$ cat src/rtl/msx_pkg.sv
// Shared definitions for the MSX host cycle sequencer: register map, control byte, request and state types.
// Latency: none, constants and types only.
// Backpressure: not applicable.
package msx_pkg;

    localparam logic [1:0] REG_CTRL = 2'd0;
    localparam logic [1:0] REG_AHI  = 2'd1;
    localparam logic [1:0] REG_ALO  = 2'd2;
    localparam logic [1:0] REG_DAT  = 2'd3;
    localparam logic [1:0] REG_STAT = 2'd0;
    localparam logic [1:0] REG_BUS  = 2'd1;

    localparam int STAT_NWAIT = 0;
    localparam int STAT_INT   = 1;

    localparam int CTL_RD    = 7;
    localparam int CTL_WR    = 6;
    localparam int CTL_IORQ  = 5;
    localparam int CTL_MERQ  = 4;
    localparam int CTL_SLTSL = 3;
    localparam int CTL_RESET = 2;

    localparam logic [7:0] CTL_MEM_WR  = 8'((1 << CTL_WR) | (1 << CTL_MERQ) | (1 << CTL_SLTSL));
    localparam logic [7:0] CTL_MEM_RD  = 8'((1 << CTL_RD) | (1 << CTL_MERQ) | (1 << CTL_SLTSL));
    localparam logic [7:0] CTL_IO_WR   = 8'((1 << CTL_WR) | (1 << CTL_IORQ));
    localparam logic [7:0] CTL_IO_RD   = 8'((1 << CTL_RD) | (1 << CTL_IORQ));
    localparam logic [7:0] CTL_BUS_RST = 8'(1 << CTL_RESET);
    localparam logic [7:0] CTL_RELEASE = 8'h00;

    localparam logic [1:0] KIND_MEM = 2'd0;
    localparam logic [1:0] KIND_IO  = 2'd1;
    localparam logic [1:0] KIND_RST = 2'd2;
    localparam logic [1:0] KIND_RSV = 2'd3;

    typedef enum logic [3:0] {
        ST_INIT, ST_IDLE, ST_AHI, ST_ALO, ST_DAT, ST_CTRL,
        ST_HOLD, ST_POLL, ST_RDATA, ST_REL, ST_RESP
    } state_e;

    typedef enum logic [1:0] {PH_SETUP, PH_LOW, PH_HIGH} phase_e;

    typedef struct packed {
        logic [1:0]  kind;
        logic        write;
        logic [15:0] addr;
        logic [7:0]  wdata;
    } req_t;

    function automatic logic kind_is_reset(input logic [1:0] kind);
        return (kind == KIND_RST) || (kind == KIND_RSV);
    endfunction

    function automatic logic [7:0] ctrl_byte(input logic [1:0] kind, input logic write);
        logic [7:0] b;
        case (kind)
            KIND_MEM: b = write ? CTL_MEM_WR : CTL_MEM_RD;
            KIND_IO:  b = write ? CTL_IO_WR : CTL_IO_RD;
            default:  b = CTL_BUS_RST;
        endcase
        return b;
    endfunction

endpackage

$ cat src/rtl/msx_port_strobe.sv
// Performs one register access on the msxbus parallel port: setup, low, high phases of STB_CYC clocks each.
// Latency: 3*STB_CYC clocks from start; done pulses on the final clock, when rdata carries mdata_in.
// Backpressure: none; start on the done cycle chains the next access with no idle gap.
module msx_port_strobe
    import msx_pkg::*;
#(
    parameter int STB_CYC = 2
) (
    input  logic       clk,
    input  logic       rst,
    input  logic       start,
    input  logic       is_write,
    input  logic [1:0] acc_addr,
    input  logic [7:0] wdata,
    output logic       busy,
    output logic       done,
    output logic [7:0] rdata,
    output logic       mcs,
    output logic       mw,
    output logic       mclk,
    output logic [1:0] maddr,
    output logic [7:0] mdata_out,
    output logic       mdata_oe,
    input  logic [7:0] mdata_in
);

    localparam int CW = (STB_CYC > 1) ? $clog2(STB_CYC) : 1;
    localparam logic [CW-1:0] CNT_LAST = CW'(STB_CYC - 1);

    phase_e     phase;
    logic [CW-1:0] cnt;
    logic       wr_q;
    logic [1:0] addr_q;
    logic [7:0] data_q;

    always_ff @(posedge clk or posedge rst) begin
        if (rst) begin
            busy   <= 1'b0;
            phase  <= PH_SETUP;
            cnt    <= '0;
            wr_q   <= 1'b0;
            addr_q <= '0;
            data_q <= '0;
        end else if (start) begin
            busy   <= 1'b1;
            phase  <= PH_SETUP;
            cnt    <= '0;
            wr_q   <= is_write;
            addr_q <= acc_addr;
            data_q <= wdata;
        end else if (busy) begin
            if (cnt == CNT_LAST) begin
                cnt <= '0;
                if (phase == PH_HIGH) busy  <= 1'b0;
                else                  phase <= (phase == PH_SETUP) ? PH_LOW : PH_HIGH;
            end else begin
                cnt <= cnt + 1'b1;
            end
        end
    end

    assign done  = busy && (phase == PH_HIGH) && (cnt == CNT_LAST);
    assign rdata = done ? mdata_in : 8'h00;

    // Pins fall back to their idle levels whenever no access is in progress.
    assign mcs       = ~busy;
    assign mclk      = ~(busy && (phase == PH_LOW));
    assign mw        = busy ? ~wr_q : 1'b1;
    assign maddr     = busy ? addr_q : 2'd0;
    assign mdata_oe  = busy && wr_q;
    assign mdata_out = (busy && wr_q) ? data_q : 8'h00;

endmodule

$ cat src/rtl/msx_cycle_seq.sv
// Turns one MSX bus request into ordered msxbus register accesses and returns data/status.
// Latency: 41 clocks accept-to-response at defaults with nwait ready; +6 per extra poll.
// Backpressure: req_ready only in IDLE (one transaction in flight); response held until rsp_ready.
module msx_cycle_seq
    import msx_pkg::*;
#(
    parameter int STB_CYC  = 2,
    parameter int HOLD_CYC = 4,
    parameter int RST_CYC  = 64,
    parameter int WAIT_MAX = 255
) (
    input  logic        clk,
    input  logic        rst,
    input  logic        req_valid,
    output logic        req_ready,
    input  logic [1:0]  req_kind,
    input  logic        req_write,
    input  logic [15:0] req_addr,
    input  logic [7:0]  req_wdata,
    output logic        rsp_valid,
    input  logic        rsp_ready,
    output logic [7:0]  rsp_rdata,
    output logic [1:0]  rsp_status,
    output logic        mcs,
    output logic        mw,
    output logic        mclk,
    output logic [1:0]  maddr,
    output logic [7:0]  mdata_out,
    output logic        mdata_oe,
    input  logic [7:0]  mdata_in
);

    state_e      state, state_nxt;
    req_t        req_q, cur;
    logic        launch, accept, hold_last, poll_last, nwait;
    logic        acc_wr;
    logic [1:0]  acc_addr;
    logic [7:0]  acc_data;
    logic        stb_busy, stb_done;
    logic [7:0]  stb_rdata;
    logic [15:0] hold_cnt;
    logic [7:0]  poll_cnt;
    logic [7:0]  rdata_q;
    logic [1:0]  status_q;

    // In IDLE the first access launches in the accept cycle, before req_q is loaded.
    assign cur       = (state == ST_IDLE) ? req_t'{req_kind, req_write, req_addr, req_wdata} : req_q;
    assign accept    = (state == ST_IDLE) && req_valid;
    assign nwait     = stb_rdata[STAT_NWAIT];
    assign poll_last = (poll_cnt == 8'(WAIT_MAX - 1));
    assign hold_last = (hold_cnt == (kind_is_reset(req_q.kind) ? 16'(RST_CYC - 1) : 16'(HOLD_CYC - 1)));

    always_comb begin
        state_nxt = state;
        launch    = 1'b0;
        case (state)
            ST_INIT: begin
                if (stb_done)       state_nxt = ST_IDLE;
                else if (!stb_busy) launch    = 1'b1;
            end
            ST_IDLE: if (req_valid) begin
                launch    = 1'b1;
                state_nxt = kind_is_reset(cur.kind) ? ST_CTRL : ST_AHI;
            end
            ST_AHI: if (stb_done) begin
                launch    = 1'b1;
                state_nxt = ST_ALO;
            end
            ST_ALO: if (stb_done) begin
                launch    = 1'b1;
                state_nxt = cur.write ? ST_DAT : ST_CTRL;
            end
            ST_DAT: if (stb_done) begin
                launch    = 1'b1;
                state_nxt = ST_CTRL;
            end
            ST_CTRL: if (stb_done) state_nxt = ST_HOLD;
            ST_HOLD: if (hold_last) begin
                launch    = 1'b1;
                state_nxt = kind_is_reset(cur.kind) ? ST_REL : ST_POLL;
            end
            ST_POLL: if (stb_done) begin
                launch = 1'b1;
                if (nwait)          state_nxt = cur.write ? ST_REL : ST_RDATA;
                else if (poll_last) state_nxt = ST_REL;
                else                state_nxt = ST_POLL;
            end
            ST_RDATA: if (stb_done) begin
                launch    = 1'b1;
                state_nxt = ST_REL;
            end
            ST_REL:  if (stb_done)  state_nxt = ST_RESP;
            ST_RESP: if (rsp_ready) state_nxt = ST_IDLE;
            default: state_nxt = ST_INIT;
        endcase
    end

    // Access parameters follow the state being entered; INIT and REL both write the release byte.
    always_comb begin
        acc_wr   = 1'b1;
        acc_addr = REG_CTRL;
        acc_data = CTL_RELEASE;
        case (state_nxt)
            ST_AHI:  begin acc_addr = REG_AHI; acc_data = cur.addr[15:8]; end
            ST_ALO:  begin acc_addr = REG_ALO; acc_data = cur.addr[7:0]; end
            ST_DAT:  begin acc_addr = REG_DAT; acc_data = cur.wdata; end
            ST_CTRL: acc_data = ctrl_byte(cur.kind, cur.write);
            ST_POLL: begin acc_wr = 1'b0; acc_addr = REG_STAT; acc_data = 8'h00; end
            ST_RDATA: begin acc_wr = 1'b0; acc_addr = REG_BUS; acc_data = 8'h00; end
            default: ;
        endcase
    end

    always_ff @(posedge clk or posedge rst) begin
        if (rst) begin
            state    <= ST_INIT;
            req_q    <= '0;
            hold_cnt <= '0;
            poll_cnt <= '0;
            rdata_q  <= '0;
            status_q <= '0;
        end else begin
            state    <= state_nxt;
            hold_cnt <= (state == ST_HOLD) ? hold_cnt + 16'd1 : 16'd0;
            if (accept) begin
                req_q    <= cur;
                poll_cnt <= '0;
                rdata_q  <= '0;
                status_q <= '0;
            end
            if (state == ST_POLL && stb_done) begin
                status_q[1] <= stb_rdata[STAT_INT];
                if (!nwait) begin
                    poll_cnt <= poll_cnt + 8'd1;
                    if (poll_last) status_q[0] <= 1'b1;
                end
            end
            if (state == ST_RDATA && stb_done) rdata_q <= stb_rdata;
        end
    end

    assign req_ready  = (state == ST_IDLE);
    assign rsp_valid  = (state == ST_RESP);
    assign rsp_rdata  = rsp_valid ? rdata_q : 8'h00;
    assign rsp_status = rsp_valid ? status_q : 2'b00;

    msx_port_strobe #(.STB_CYC(STB_CYC)) u_strobe (
        .clk       (clk),
        .rst       (rst),
        .start     (launch),
        .is_write  (acc_wr),
        .acc_addr  (acc_addr),
        .wdata     (acc_data),
        .busy      (stb_busy),
        .done      (stb_done),
        .rdata     (stb_rdata),
        .mcs       (mcs),
        .mw        (mw),
        .mclk      (mclk),
        .maddr     (maddr),
        .mdata_out (mdata_out),
        .mdata_oe  (mdata_oe),
        .mdata_in  (mdata_in)
    );

endmodule

$ cat config.mk
export PLATFORM = asap7
export DESIGN_NAME = msx_cycle_seq
export DESIGN_NICKNAME = d
export VERILOG_FILES = /design/src/rtl/msx_pkg.sv /design/src/rtl/msx_port_strobe.sv /design/src/rtl/msx_cycle_seq.sv
export SDC_FILE = /design/constraint.sdc
export NUM_CORES = 1
export LEC_CHECK = 0
export BUFFER_PORTS_ARGS = -buffer_cell BUFx3_ASAP7_75t_R
export CAP_MARGIN = 30
export CORE_UTILIZATION = 50
export CORNER = TC
export CTS_CLUSTER_DIAMETER = 50
export DETAILED_ROUTE_END_ITERATION = 10
export GPL_ROUTABILITY_DRIVEN = 0
export GPL_TIMING_DRIVEN = 0
export PLACE_DENSITY = 0.72
export REMOVE_ABC_BUFFERS = 1
export SYNTH_ARGS = -nofsm -noshare
export SYNTH_HDL_FRONTEND = slang
export SYNTH_SLANG_ARGS = --single-unit
$ cat constraint.sdc
# times in ps, capacitances in fF
create_clock -name clk -period 626 [get_ports clk]
set_clock_uncertainty 5 [all_clocks]
set_input_delay 125.2 -clock clk [delete_from_list [all_inputs] [get_ports clk]]
set_output_delay 125.2 -clock clk [all_outputs]
set_load 5 [all_outputs]
# Word level (Yosys, flattened, before mapping)
# Cells that the tools add are included.
[word_totals]
register_bits = 80
elab_cells = 128
[op_classes]
n_addsub = 3
n_eq_ne = 26
n_mux = 60
n_bitwise = 3
reduce_logical = 20
[ops]
columns = ["operator", "n"]
rows = [
  ["2-to-1 mux 8 bit", 10],
  ["2-to-1 mux 4 bit", 14],
  ["case mux 4 bit (11 select lines)", 1],
  ["case mux 8 bit (4 select lines)", 1],
  ["equality test 4 x 3 -> 1 bit (second input constant)", 7],
  ["2-to-1 mux 27 bit", 1],
  ["2-to-1 mux 1 bit", 18],
  ["2-to-1 mux 2 bit", 9],
  ["adder 16 x 1 -> 16 bit (second input constant)", 1],
  ["equality test 16 x 6 -> 1 bit", 1],
  ["equality test 4 x 2 -> 1 bit (second input constant)", 4],
  ["equality test 4 bit (second input constant)", 4],
  ["2-to-1 mux 16 bit", 1],
  ["case mux 8 bit (2 select lines)", 1],
  ["equality test 2 bit (second input constant)", 5],
  ["adder 8 x 1 -> 8 bit (second input constant)", 1],
  ["equality test 8 bit (second input constant)", 1],
  ["nonzero test 2 bit", 4],
  ["logical AND 1 bit", 7],
  ["2-to-1 mux 6 bit", 1],
  ["case mux 2 bit (3 select lines)", 1],
  ["OR reduction 5 bit", 1],
  ["equality test 2 x 1 -> 1 bit (second input constant)", 2],
  ["equality test 4 x 1 -> 1 bit (second input constant)", 1],
  ["other kinds (10)", 15],
]

# Logic depth before layout (Yosys ltp)
# Gate-level depths: netlist (run 1).
[logic_depth]
ltp_word = 10
ltp_mapped = 11

# By module
# A second synthesis (run 1) with hierarchy kept.
[hier_totals]
hier_cells = 522
area_unflattened_um2 = 71.398
[by_module_without_submodules]
columns = ["mod", "instances", "cells_each", "area_per_inst_um2", "seq_area_each_um2"]
rows = [
  ["msx_cycle_seq", 1, 442, 59.093, 24.640],
  ["msx_port_strobe", 1, 80, 12.306, 5.686],
]

# Worst setup path before layout (run 1)
# OpenSTA, ideal clock, no wires.
[synth_timing]
path_type = "reg-to-reg"
from = "register hold_cnt[2]"
to = "register hold_cnt[15]"
setup_time_ps = 18.8
t_arrival_ps = 370.1
path_slack_ps = 232.1
stages_incl_launch_ff = 8
n_path_buf = 0
synth_period_minus_slack_ps = 393.9
path_cell_list = "DFFASRHQNx1 -> OR5x1 -> OR3x1 -> OR4x1 -> OR3x1 -> OR4x1 -> XOR2x2 -> AND2x2"
[synth_via]
elab_chain_len = 2
[synth_lines]
columns = ["item", "line_no", "rtl"]
rows = [
  ["start: declaration", "msx_cycle_seq.sv:41", "logic [15:0] hold_cnt;"],
  ["start signal: assignment", "msx_cycle_seq.sv:124", "hold_cnt <= (state == ST_HOLD) ? hold_cnt + 16'd1 : 16'd0;"],
  ["adder 16 x 1 -> 16 bit", "msx_cycle_seq.sv:124", ""],
  ["2-to-1 mux 16 bit", "msx_cycle_seq.sv:124", ""],
]
# Every way passes these cells.
# A chain may end at the register's enable or synchronous reset.

# Worst setup path in the final report (run 1)
[layout_timing]
from = "register state[1]"
to = "output port req_ready"
[layout_via]
elab_chain_len = 1
[layout_lines]
columns = ["item", "line_no", "rtl"]
rows = [
  ["start: declaration", "msx_cycle_seq.sv:33", "state_e state, state_nxt;"],
  ["start signal: assignment", "msx_cycle_seq.sv:123", "state <= state_nxt;"],
  ["equality test 4 x 1 -> 1 bit", "msx_cycle_seq.sv:142", "assign req_ready = (state == ST_IDLE);"],
  ["end: declaration", "msx_cycle_seq.sv:15", "output logic req_ready,"],
]
# Every way passes these cells.

==> metrics, run 1 <==
Worst Setup End Kind primary output; clk sink count 80; Hold WC Path Type reg -> reg; TritonCTS buffer count 9; fillers 760; grt ovf 0; CP startpoint kind flop; worst vdd ir 2.216 mV; Worst path slowest cell DFFASRHQNx1; Root Buffer BUFx4; Initial DRC Count around 160; RSZ-0062 raised after global routing false; Synth cell types 35; Die X 13.76 um; area of the multi-input gates 34.86 um2; Worst-path clk slew 24 ps; # setup viols final 0; post-synthesis sequential area ratio 0.4388; ranking of synthesized cells by area DFFASRHQNx1, NOR2x1, AO21x1; crit path cell chain INVx1 -> OR3x1 -> INVx2 -> BUFx16f -> BUFx3; Critical Path RT 496 ps; Post-layout nets 671; largest net degree at the start of global routing 43; hpwl dp 989.2 um; critical path class reg -> out; starting density of the core 0.5080; Pins Over Slew Limit 0; Post-CTS Setup Bufs 0; WL/cell 1.884 um; Buf+Inv Stages, Crit Path 4; maximum root-to-sink buffer count 2; hold slack final 54.10 ps; final instance area just over 80 um2; post-route ant nets 0; Yosys reg bits 80; DRT Pass-1 Iters 4; Synth area leader DFFASRHQNx1; fin crit share 0.8671; Yosys Warn Count 1; Synth top area share 0.4388; Slew @ Worst Pin 171.2 ps; I/O Buffers 64; crit-path leading delay family buffers and inverters; die area 189.2 um2; ratio of cells with drive above 1 in the final layout 0.2264; FP Rows 43; top_reg_cell synth DFFASRHQNx1; worst setup margin 83.21 ps; Max Cap Viol 0; Rel. slew slack 0.4650; pre-CTS WS 95.62 ps; Tmin final 542.8 ps; Ant. Diodes 0; placed inst area 80.12 um2; achievable frequency 1842 MHz; WL final 1.360 mm; Core ar. 136.0 um2; global-route wire length before repair 2.256 mm; sequential cell area 30.33 um2; Pwr per Cell Area 8705 nW/um2; run status completed; vias 5,101; Mapped Cells 499; Critical Path AT 413 ps; Pwr Total around 0.71 mW; htree depth 3; hold buffer count at cts 0; Clock Latency Late Sink 65 ps; Pleak 57.08 nW; via/cell ratio 7.065; Async SR Flop Fraction 1.000; CP max FO 32; GRT Resource Usage Total 0.09065; # IOs 65; DRC Markers 0; TritonCTS clock tree done; area delta synth->final 18.38%; # resized after CTS 0; mean area per synthesized cell 0.1385 um2; vias in the first global route 4,788; Largest stage delay, worst path 111 ps; Final Hold Fails 0; Die Ht 13.76 um; Netlist Area Pre-Place 69.11 um2
-- registers in the layout (all words and copies together) (netlist names), 4 cells and up --
signal and count:
hold_cnt 16, poll_cnt 8, rdata_q 8, req_q 27, state 4, u_strobe.data_q 8
-- final timing paths --
| check | from | end | slack (ps) | cells past startpoint |
|---|---|---|---|---|
| min | u_strobe.addr_q[0]$_DFFE_PP0P_ | u_strobe.addr_q[0]$_DFFE_PP0P_ | 54 | 1 |
| min reg2reg | u_strobe.addr_q[0]$_DFFE_PP0P_ | u_strobe.addr_q[0]$_DFFE_PP0P_ | 54 | 1 |
| max | state[1]$_DFF_PP0_ | req_ready | 83 | 5 |
| max in group asynchronous | rst | rdata_q[0]$_DFFE_PP0P_ | 443 | 3 |
| max reg2reg | state[1]$_DFF_PP0_ | u_strobe.data_q[4]$_DFFE_PP0P_ | 89 | 7 |
| min in group asynchronous | rst | req_q[7]$_DFFE_PP0P_ | 74 | 2 |
-- power by group --
| group | switching, mW | internal, mW |
|---|---|---|
| Clock | 0.0502 | 0.0459 |
| Sequential | 0.0554 | 0.196 |
| Combinational | 0.185 | 0.180 |
| Total | 0.290 | 0.422 |
-- per-layer routing --
metal	track usage	wire, um	share of wire
M3	0.1820	679	0.50
M4	0.02879	120	0.088
M5	0.02983	49	0.036
M6	0	0	0
M7	0	0	0
M2	0.2044	511	0.38
-- kinds of logic (layout without fill, tap and decap cells) --
group / Yosys count / count (layout) / synth area share
xor gates and xnor gates: 7 / 7 / 0.01624
DFF: 80 / 80 / 0.4388
AOI/OAI and AO/OA: 130 / 130 / 0.2059
buffers and inverters: 69 / 127 / 0.05612
other: 1 / 80 / 0.0006329
and+or+nand+nor: 212 / 212 / 0.2823
-- cell type report --
| cell class | count | area share |
|---|---|---|
| well taps | 86 | 0.03065 |
| multi-input cells | 349 | 0.4261 |
| clock inverters | 2 | 0.001782 |
| repair buffers | 69 | 0.08519 |
| flip-flops and latches | 80 | 0.3707 |
| clock buffers | 13 | 0.01889 |
| inverters | 43 | 0.02388 |
| tie cells | 80 | 0.04277 |
-- per-stage QoR --
step / cells / setup TNS [ps] / utilization
after global routing: 722 / 0 / 0.6013
after global placement: 702 / -510.4 / 0.5785
after detailed placement: 707 / 0 / 0.5889
after CTS: 722 / 0 / 0.6013
final: 722 / 0 / 0.6013
after floorplan: 552 / 0 / -
-- synthesized netlist by cell type, types with 3 or more instances --
cell type,instances
OR4x1,11
INVx1,41
OA211x2,3
AO31x2,3
NOR2x1,81
AND4x1,15
AND3x1,35
OA33x2,4
OA21x2,15
OAI21x1,5
AO21x1,69
BUFx2,21
AO32x1,5
XOR2x2,5
AO22x1,11
AND5x1,3
NAND2x1,23
BUFx3,5
NOR3x1,4
AOI22x1,3
AOI21x1,3
AND2x2,14
OR3x1,14
DFFASRHQNx1,80
OR2x2,8
-- layout by cell type (no fill, tap or decap), types with 2 or more instances in the layout --
cell type	netlist	layout
INVx2	2	3
OA211x2	3	3
OA31x2	2	2
BUFx3	5	64
INVx1	41	39
OAI21x1	5	5
BUFx10	0	4
AND3x1	35	35
NOR3x1	4	4
OA21x2	15	15
OR4x1	11	11
NAND3x1	2	2
BUFx4	0	9
OR2x2	8	8
AND4x1	15	15
OR3x1	14	14
AOI211x1	2	2
OA33x2	4	4
TIEHIx1	1	80
DFFASRHQNx1	80	80
NAND2x1	23	23
AOI21x1	3	3
AOI22x1	3	3
XOR2x2	5	5
XNOR2x2	2	2
BUFx8	0	2
AO22x1	11	11
AND2x2	14	14
AO221x1	2	2
NOR2x1	81	81
AND5x1	3	3
AO32x1	5	5
AOI221x1	2	2
AO21x1	69	69
INVx3	0	3
AO31x2	3	3
OR5x1	2	2
No activity file was read; power rests on OpenSTA's default activity.
==> run 2: changes to the inputs <==
ABC_AREA = 1   (was not set)
PLACE_DENSITY = 0.71   (was 0.72)
==> run 2 against run 1 <==
Critical path depth rose by 7. Core utilization rose by 0.14 points. Synthesized cell count rose by 19%. Hold slack improved by 0.80 ps. Highest routed layer unchanged. Clock-buffer cell count did not move. Sequential cell count did not move. Area after synthesis rose by 13%.
==> metrics, run 2 <==
ranking of synthesized cells by area DFFASRHQNx1, NOR2x1, NAND2x1; Synth area leader DFFASRHQNx1; achievable frequency 1737 MHz (-5.7%); DRT Pass-1 Iters 4 (unchanged); Worst-path clk slew 24 ps (about the same); Core ar. 150.9 um2 (+11%); Yosys reg bits 80 (unchanged); global-route wire length before repair 2.406 mm (+6.6%); DRC Markers 0 (unchanged); Largest Register req_q; Mapped Cells 593 (+19%); CP max FO 38 (+19%); Async SR Flop Fraction 1.000 (unchanged); vias 5,367 (+5.2%); Hold WC Path Type reg -> reg; most common cell after layout, fill and taps aside NOR2x1; critical path class reg -> reg; Worst path slowest cell NAND2x2; mean area per synthesized cell 0.1316 um2 (-5.0%); starting density of the core 0.5173 (+0.009310); Ant. Diodes 0 (unchanged); Die Ht 14.49 um (+5.4%); Post-CTS Setup Bufs 0 (unchanged); vias in the first global route 5,211 (+8.8%); FP Rows 45 (+4.7%); # resized after CTS 0 (unchanged); htree depth 3 (unchanged); hold buffer count at cts 0 (unchanged); # setup viols final 0 (unchanged); crit path cell chain NAND2x2 -> NOR2x2 -> NAND2x2 -> AOI21x1 -> NOR2x1 -> AND2x2 -> NAND2x2 -> NOR2x2 -> NAND2x2 -> NOR2x1 -> NOR3x1 -> AOI21x1; placed inst area 89.03 um2 (+11%); Critical Path AT 617 ps (+205 ps); Max Cap Viol 0 (unchanged); Post-layout nets 769 (+15%); TritonCTS clock tree done; maximum root-to-sink buffer count 2 (unchanged); Initial DRC Count 109 (-31%); RSZ-0062 raised after global routing false; CP startpoint kind flop; Clock Latency Late Sink 65 ps (about the same); grt ovf 0 (unchanged); run status completed; worst vdd ir 2.076 mV (-6.3%); Root Buffer BUFx4; post-synthesis sequential area ratio 0.3885 (-0.05032); Pleak 66.68 nW (+17%); Tmin final 575.8 ps (+32.98 ps); Synth cell types 33 (-5.7%); area delta synth->final 16.51%; top_reg_cell synth DFFASRHQNx1; Post-synth top cells NOR2x1, DFFASRHQNx1, NAND2x1, INVx1, AO21x1; ratio of cells with drive above 1 in the final layout 0.2381 (+0.01168); I/O Buffers 64 (unchanged); WL final 1.438 mm (+5.7%); Pins Over Slew Limit 0 (unchanged); Worst Setup End Kind flop; Netlist Area Pre-Place 78.06 um2 (+13%); WL/cell 1.743 um (-7.5%); Rel. slew slack 0.3895 (-0.07558); post-route ant nets 0 (unchanged); GRT Resource Usage Total 0.08752 (-0.003135); Die X 14.49 um (+5.4%); # IOs 65 (unchanged); Final Hold Fails 0 (unchanged); Largest stage delay, worst path 107 ps (-3 ps); TritonCTS buffer count 9 (unchanged); Yosys Warn Count 1 (unchanged); hold slack final 54.91 ps (+0.8016 ps); fin crit share 0.9198 (+0.05268); clk sink count 80 (unchanged); largest net degree at the start of global routing 39 (-9.3%); largest registers req_q (27), hold_cnt (16); commonest non-fill, non-tap cells in the layout NOR2x1, DFFASRHQNx1, TIEHIx1; hpwl dp 1.104 mm (+12%); Synth top area share 0.3885 (-0.05032); via/cell ratio 6.505 (-7.9%); max FFs per register 27 (unchanged); cell mode on critical path NAND2x2; Slew @ Worst Pin 195.4 ps (+24.19 ps); top-count cell post-synth NOR2x1; Critical Path RT 667 ps (+172 ps); die area 210.1 um2 (+11%); Pwr per Cell Area 7491 nW/um2 (-14%); final instance area 90.95 um2 (+11%)
-- run 2: changes by cell type after synthesis, sizes merged, moves of 8 or more --
cell | previous run | this run
NAND2 | 23 | 84
AND2 | 14 | 31
OA21 | 15 | 25
NAND3 | 2 | 10
AOI21 | 3 | 24
AND3 | 35 | 21
AO21 | 69 | 50
AND4 | 15 | 1
NOR3 | 4 | 16
OAI21 | 5 | 19
OR4 | 11 | 1
NOR2 | 81 | 113
INV | 43 | 74
OR3 | 14 | 1
-- run 2: routing by layer --
metal  vias to the layer above  track usage  wire length, um
M7                           -            0                0
M6                           0            0                0
M5                           0      0.03143               49
M4                          47      0.02244              114
M3                         242       0.1690              690
M2                        2985       0.2063              582
M1                        2093            -                -
-- run 2: logic make-up (layout without fill, tap and decap cells) --
logic type | Yosys count | count (layout) | share of synthesized area
buffers and inverters | 94 | 157 | 0.06631
other | 1 | 80 | 0.0005603
AND/OR/NAND/NOR | 279 | 279 | 0.3541
AO/OA/AOI/OAI | 139 | 139 | 0.1905
flip-flops | 80 | 80 | 0.3885
-- run 2: power by group --
part	internal [mW]	leakage, nW	switching [mW]
Sequential	0.178	12.7	0.0362
Clock	0.0521	2.45	0.0541
Combinational	0.148	51.5	0.213
Total	0.378	66.7	0.303
-- run 2: final timing paths --
| kind | slack, ps | depth (start not counted) | start | end |
|---|---|---|---|---|
| min in group asynchronous | 62 | 2 | rst | hold_cnt[6]$_DFF_PP0_ |
| worst max-delay path | 50 | 12 | state[1]$_DFF_PP0_ | u_strobe.data_q[7]$_DFFE_PP0P_ |
| worst min-delay path | 55 | 1 | u_strobe.addr_q[1]$_DFFE_PP0P_ | u_strobe.addr_q[1]$_DFFE_PP0P_ |
| max in group asynchronous | 477 | 3 | rst | req_q[18]$_DFFE_PP0P_ |
| worst min register to register | 55 | 1 | u_strobe.addr_q[1]$_DFFE_PP0P_ | u_strobe.addr_q[1]$_DFFE_PP0P_ |
| worst max register to register | 50 | 12 | state[1]$_DFF_PP0_ | u_strobe.data_q[7]$_DFFE_PP0P_ |
-- run 2: worst max-delay path, delay by kind of cell, from the launching register on --
kind	cells	cell delay, ps
flops	1	101
simple gates	10	392
compound gates	2	51
-- run 2: area by class of cell --
class	count	area, um2
Sequential cell	80	30.33
Inverter	74	3.499
Clock buffer	13	1.677
Timing Repair Buffer	67	6.561
Multi-Input combinational cell	418	42.52
Tap cell	90	2.624
Tie cell	80	3.499
Clock inverter	3	0.2479
Fill cell	828	59.95
-- run 2: per-stage QoR --
step	power, mW	setup WS [ps]	setup TNS [ps]	cells	util
global placement	0.5723	-20.56	-158.7	806	0.5833
detailed placement	0.5794	43.65	0	809	0.5900
finish	0.6813	50.23	0	825	0.6027
CTS	0.6843	46.25	0	825	0.6027
floorplan	0.5169	63.68	0	652	-
global route	0.7074	24.76	0	825	0.6027
==> run 3: changes to the inputs <==
CORE_UTILIZATION = 65   (was 50)
PLACE_DENSITY = 0.88   (was 0.71)
SLEW_MARGIN = 5   (was not set)
SYNTH_HIERARCHICAL = 1   (was not set)
SYNTH_MINIMUM_KEEP_SIZE = 0   (was not set)
==> run 3 against run 2 <==
Combinational power about the same. Synthesized cell count up 4.4%. Critical endpoint is now u_strobe/data_q[2]$_DFFE_PP0P_. Highest routed layer unchanged. Non-clock buffer count grew 3. Core utilization grew 15 points. Global-route usage grew 1.8 points. Final cell count grew 1.2%.
==> metrics, run 3 <==
run status completed; GRT Resource Usage Total 0.1051 (+0.01762); Buf+Inv Stages, Crit Path 2 (+2); maximum root-to-sink buffer count 2 (unchanged); Die Ht 13.22 um (-8.8%); global-route wire length before repair 2.480 mm (+3.1%); fin crit share 0.9145 (-0.005302); post-synthesis sequential area ratio 0.3704 (-0.01812); critical path class reg -> reg; Pins Over Slew Limit 0 (unchanged); RSZ-0062 raised after global routing false; dpl cells 819 (+1.2%); Root Buffer BUFx4; grt ovf 0 (unchanged); Worst path slowest cell DFFASRHQNx1; achievable frequency 1747 MHz (+0.58%); Yosys Warn Count 33 (+32); final cell count without fillers 835 (+1.2%); Synth area leader DFFASRHQNx1; Internal Power 0.3792 mW (+0.23%); I/O Buffers 64 (unchanged); largest net degree at the start of global routing 35 (-10%); TritonCTS buffer count 9 (unchanged); Net Sw Frac 0.4519 (+0.007382); area delta synth->final 13.91%; max FFs per register 27 (unchanged); Critical Path RT 677 ps (+10 ps); Slew @ Worst Pin 223.7 ps (+28.28 ps); Logic pwr share 0.522 (-0.007); Yosys reg bits 80 (unchanged); via/cell ratio 6.699 (+3.0%); Clock Latency Late Sink 63 ps (-3 ps); clk sink count 80 (unchanged); ratio of cells with drive above 1 in the final layout 0.2098 (-0.02827); Async SR Flop Fraction 1.000 (unchanged); mean area per synthesized cell 0.1323 um2 (+0.49%); hpwl dp 1.147 mm (+3.9%); Synth cell types 37 (+12%); htree depth 3 (unchanged); Synth top area share 0.3704 (-0.01812); vias in the first global route 5,527 (+6.1%); starting density of the core 0.6617 (+0.1444); GR Util M2 0.2352 (+0.02885); WL/cell 1.738 um (-0.30%); WL final 1.451 mm (+0.90%); Critical Path AT 624 ps (+6 ps); worst vdd ir 5.664 mV (+170%); DRC Markers 0 (unchanged); Core ar. 123.7 um2 (-18%); FP Rows 41 (-8.9%); Max Cap Viol 0 (unchanged); DRT Pass-1 Iters 4 (unchanged); Pwr per Cell Area 7420 nW/um2 (-0.94%); crit-path leading delay family simple AND/OR/NAND/NOR gates; hold buffer count at cts 0 (unchanged); Netlist Area Pre-Place 81.88 um2 (+4.9%); largest registers req_q (27), hold_cnt (16); Initial DRC Count 117 (+7.3%); Largest stage delay, worst path 111 ps (+4 ps); Final Hold Fails 0 (unchanged); CP max FO 12 (-68%); Post-layout nets 789 (+2.6%); ranking of synthesized cells by area DFFASRHQNx1, NOR2x1, AO21x1; clock share of power 0.129 (-0.027); gr busiest metal M2; Pleak 70.17 nW (+5.2%); top_reg_cell synth DFFASRHQNx1; Post-CTS Setup Bufs 0 (unchanged); final core occ 0.7537 (+0.1510); Post-synth top cells NOR2x1, DFFASRHQNx1, INVx1, AO21x1, NAND2x1; Net Switching 0.3128 mW (+3.3%); Pwr Total 0.6921 mW (+1.6%); commonest non-fill, non-tap cells in the layout NOR2x1, DFFASRHQNx1, TIEHIx1; Mapped Cells 619 (+4.4%); top-count cell post-synth NOR2x1; GR Layer Usage M3 0.2288 (+0.05977); crit path cell chain NOR2x2 -> AND2x2 -> INVx3 -> NOR2x2 -> NAND2x1 -> NAND2x1 -> INVx1 -> NAND2x1 -> NOR2x1 -> NAND3x1 -> NOR2x1 -> NAND3x1 -> NAND3x1 -> AO21x1; Tmin final 572.5 ps (-3.319 ps); Worst-path clk slew 23 ps (about the same); Rel. slew slack 0.3011 (-0.08837); # resized after CTS 0 (unchanged); die area 174.8 um2 (-17%); M4 GRT Util 0.01582 (-0.006625); Worst Setup End Kind flop; sequential power share 0.349 (+0.034); CP startpoint kind flop; TritonCTS clock tree done; Hold WC Path Type reg -> reg; post-route ant nets 0 (unchanged); most common cell after layout, fill and taps aside NOR2x1; vias 5,594 (+4.2%); fillers 613 (-26%); Ant. Diodes 0 (unchanged); # IOs 65 (unchanged); Die X 13.22 um (-8.8%); # setup viols final 0 (unchanged); Largest Register req_q
[run 3: changes by cell type in the layout (fill, tap and decap cells not counted), sizes merged, moves of 4 or more]
cell | before | now
AO32 | 2 | 10
AO21 | 50 | 67
NAND3 | 10 | 21
AND3 | 21 | 45
OA21 | 25 | 13
AO22 | 9 | 0
AOI22 | 6 | 1
NAND2 | 84 | 66
BUF | 80 | 84
NOR3 | 16 | 20
INV | 77 | 81
OR3 | 1 | 7
AND2 | 31 | 13
[run 3: path summary, 6_finish.rpt]
path                                               from                              to  slack, ps  depth (start not counted)
worst min register to register    poll_cnt[6]$_DFF_PP0_           poll_cnt[6]$_DFF_PP0_         54                          1
min in group asynchronous                           rst          rdata_q[3]$_DFFE_PP0P_         71                          2
max in group asynchronous                           rst            req_q[1]$_DFFE_PP0P_        445                          4
worst max-delay path            u_strobe/busy$_DFF_PP0_  u_strobe/data_q[2]$_DFFE_PP0P_         54                         14
worst min-delay path              poll_cnt[6]$_DFF_PP0_           poll_cnt[6]$_DFF_PP0_         54                          1
worst max register to register  u_strobe/busy$_DFF_PP0_  u_strobe/data_q[2]$_DFFE_PP0P_         54                         14
[run 3: kinds of logic after synthesis]
group,count (synthesis),synth area share
AND/OR/NAND/NOR,289,0.3700
AO/OA/AOI/OAI,138,0.1718
buffers and inverters,109,0.08476
flip-flops,80,0.3704
other,2,0.001068
XOR/XNOR,1,0.001959
[run 3: power by group through the flow]
| stage | sequential [mW] | clock, mW | combinational (mW) |
|---|---|---|---|
| 3_3_place_gp | 0.243 | 0 | 0.349 |
| 6_report | 0.241 | 0.0895 | 0.361 |
| 3_5_place_dp | 0.245 | 0 | 0.359 |
| 4_1_cts | 0.241 | 0.0902 | 0.360 |
| 2_1_floorplan | 0.241 | 0 | 0.307 |
| 5_1_grt | 0.244 | 0.0946 | 0.378 |
[run 3: metal layers]
layer	part of all wire	routed length, um	up-vias
M7	0	0	-
M6	0	0	0
M5	0.034	49	0
M4	0.091	132	50
M3	0.53	774	349
M2	0.34	495	3003
M1	-	-	2192
[run 3: cell type report]
cell class / count / area, um2 / share of cell area
timing repair buffer: 70 / 6.998 / 0.07504
inverter: 81 / 4.010 / 0.04299
multi-input combinational: 428 / 44.53 / 0.4774
tie: 80 / 3.499 / 0.03752
clock buffer: 14 / 1.516 / 0.01626
tap: 82 / 2.391 / 0.02564
sequential: 80 / 30.33 / 0.3252
[run 3: per-stage QoR]
step | setup slack [ps] | instance area (um2) | setup TNS [ps] | hold slack (ps)
after floorplan | 59.04 | 82.35 | 0 | 51.98
after global placement | -22.58 | 90.34 | -169.7 | 53.39
after detailed placement | 30.79 | 91.34 | 0 | 54.74
after CTS | 24.22 | 92.86 | 0 | 54.19
after global routing | 34.48 | 93.27 | 0 | 56.45
final | 53.55 | 93.27 | 0 | 53.56
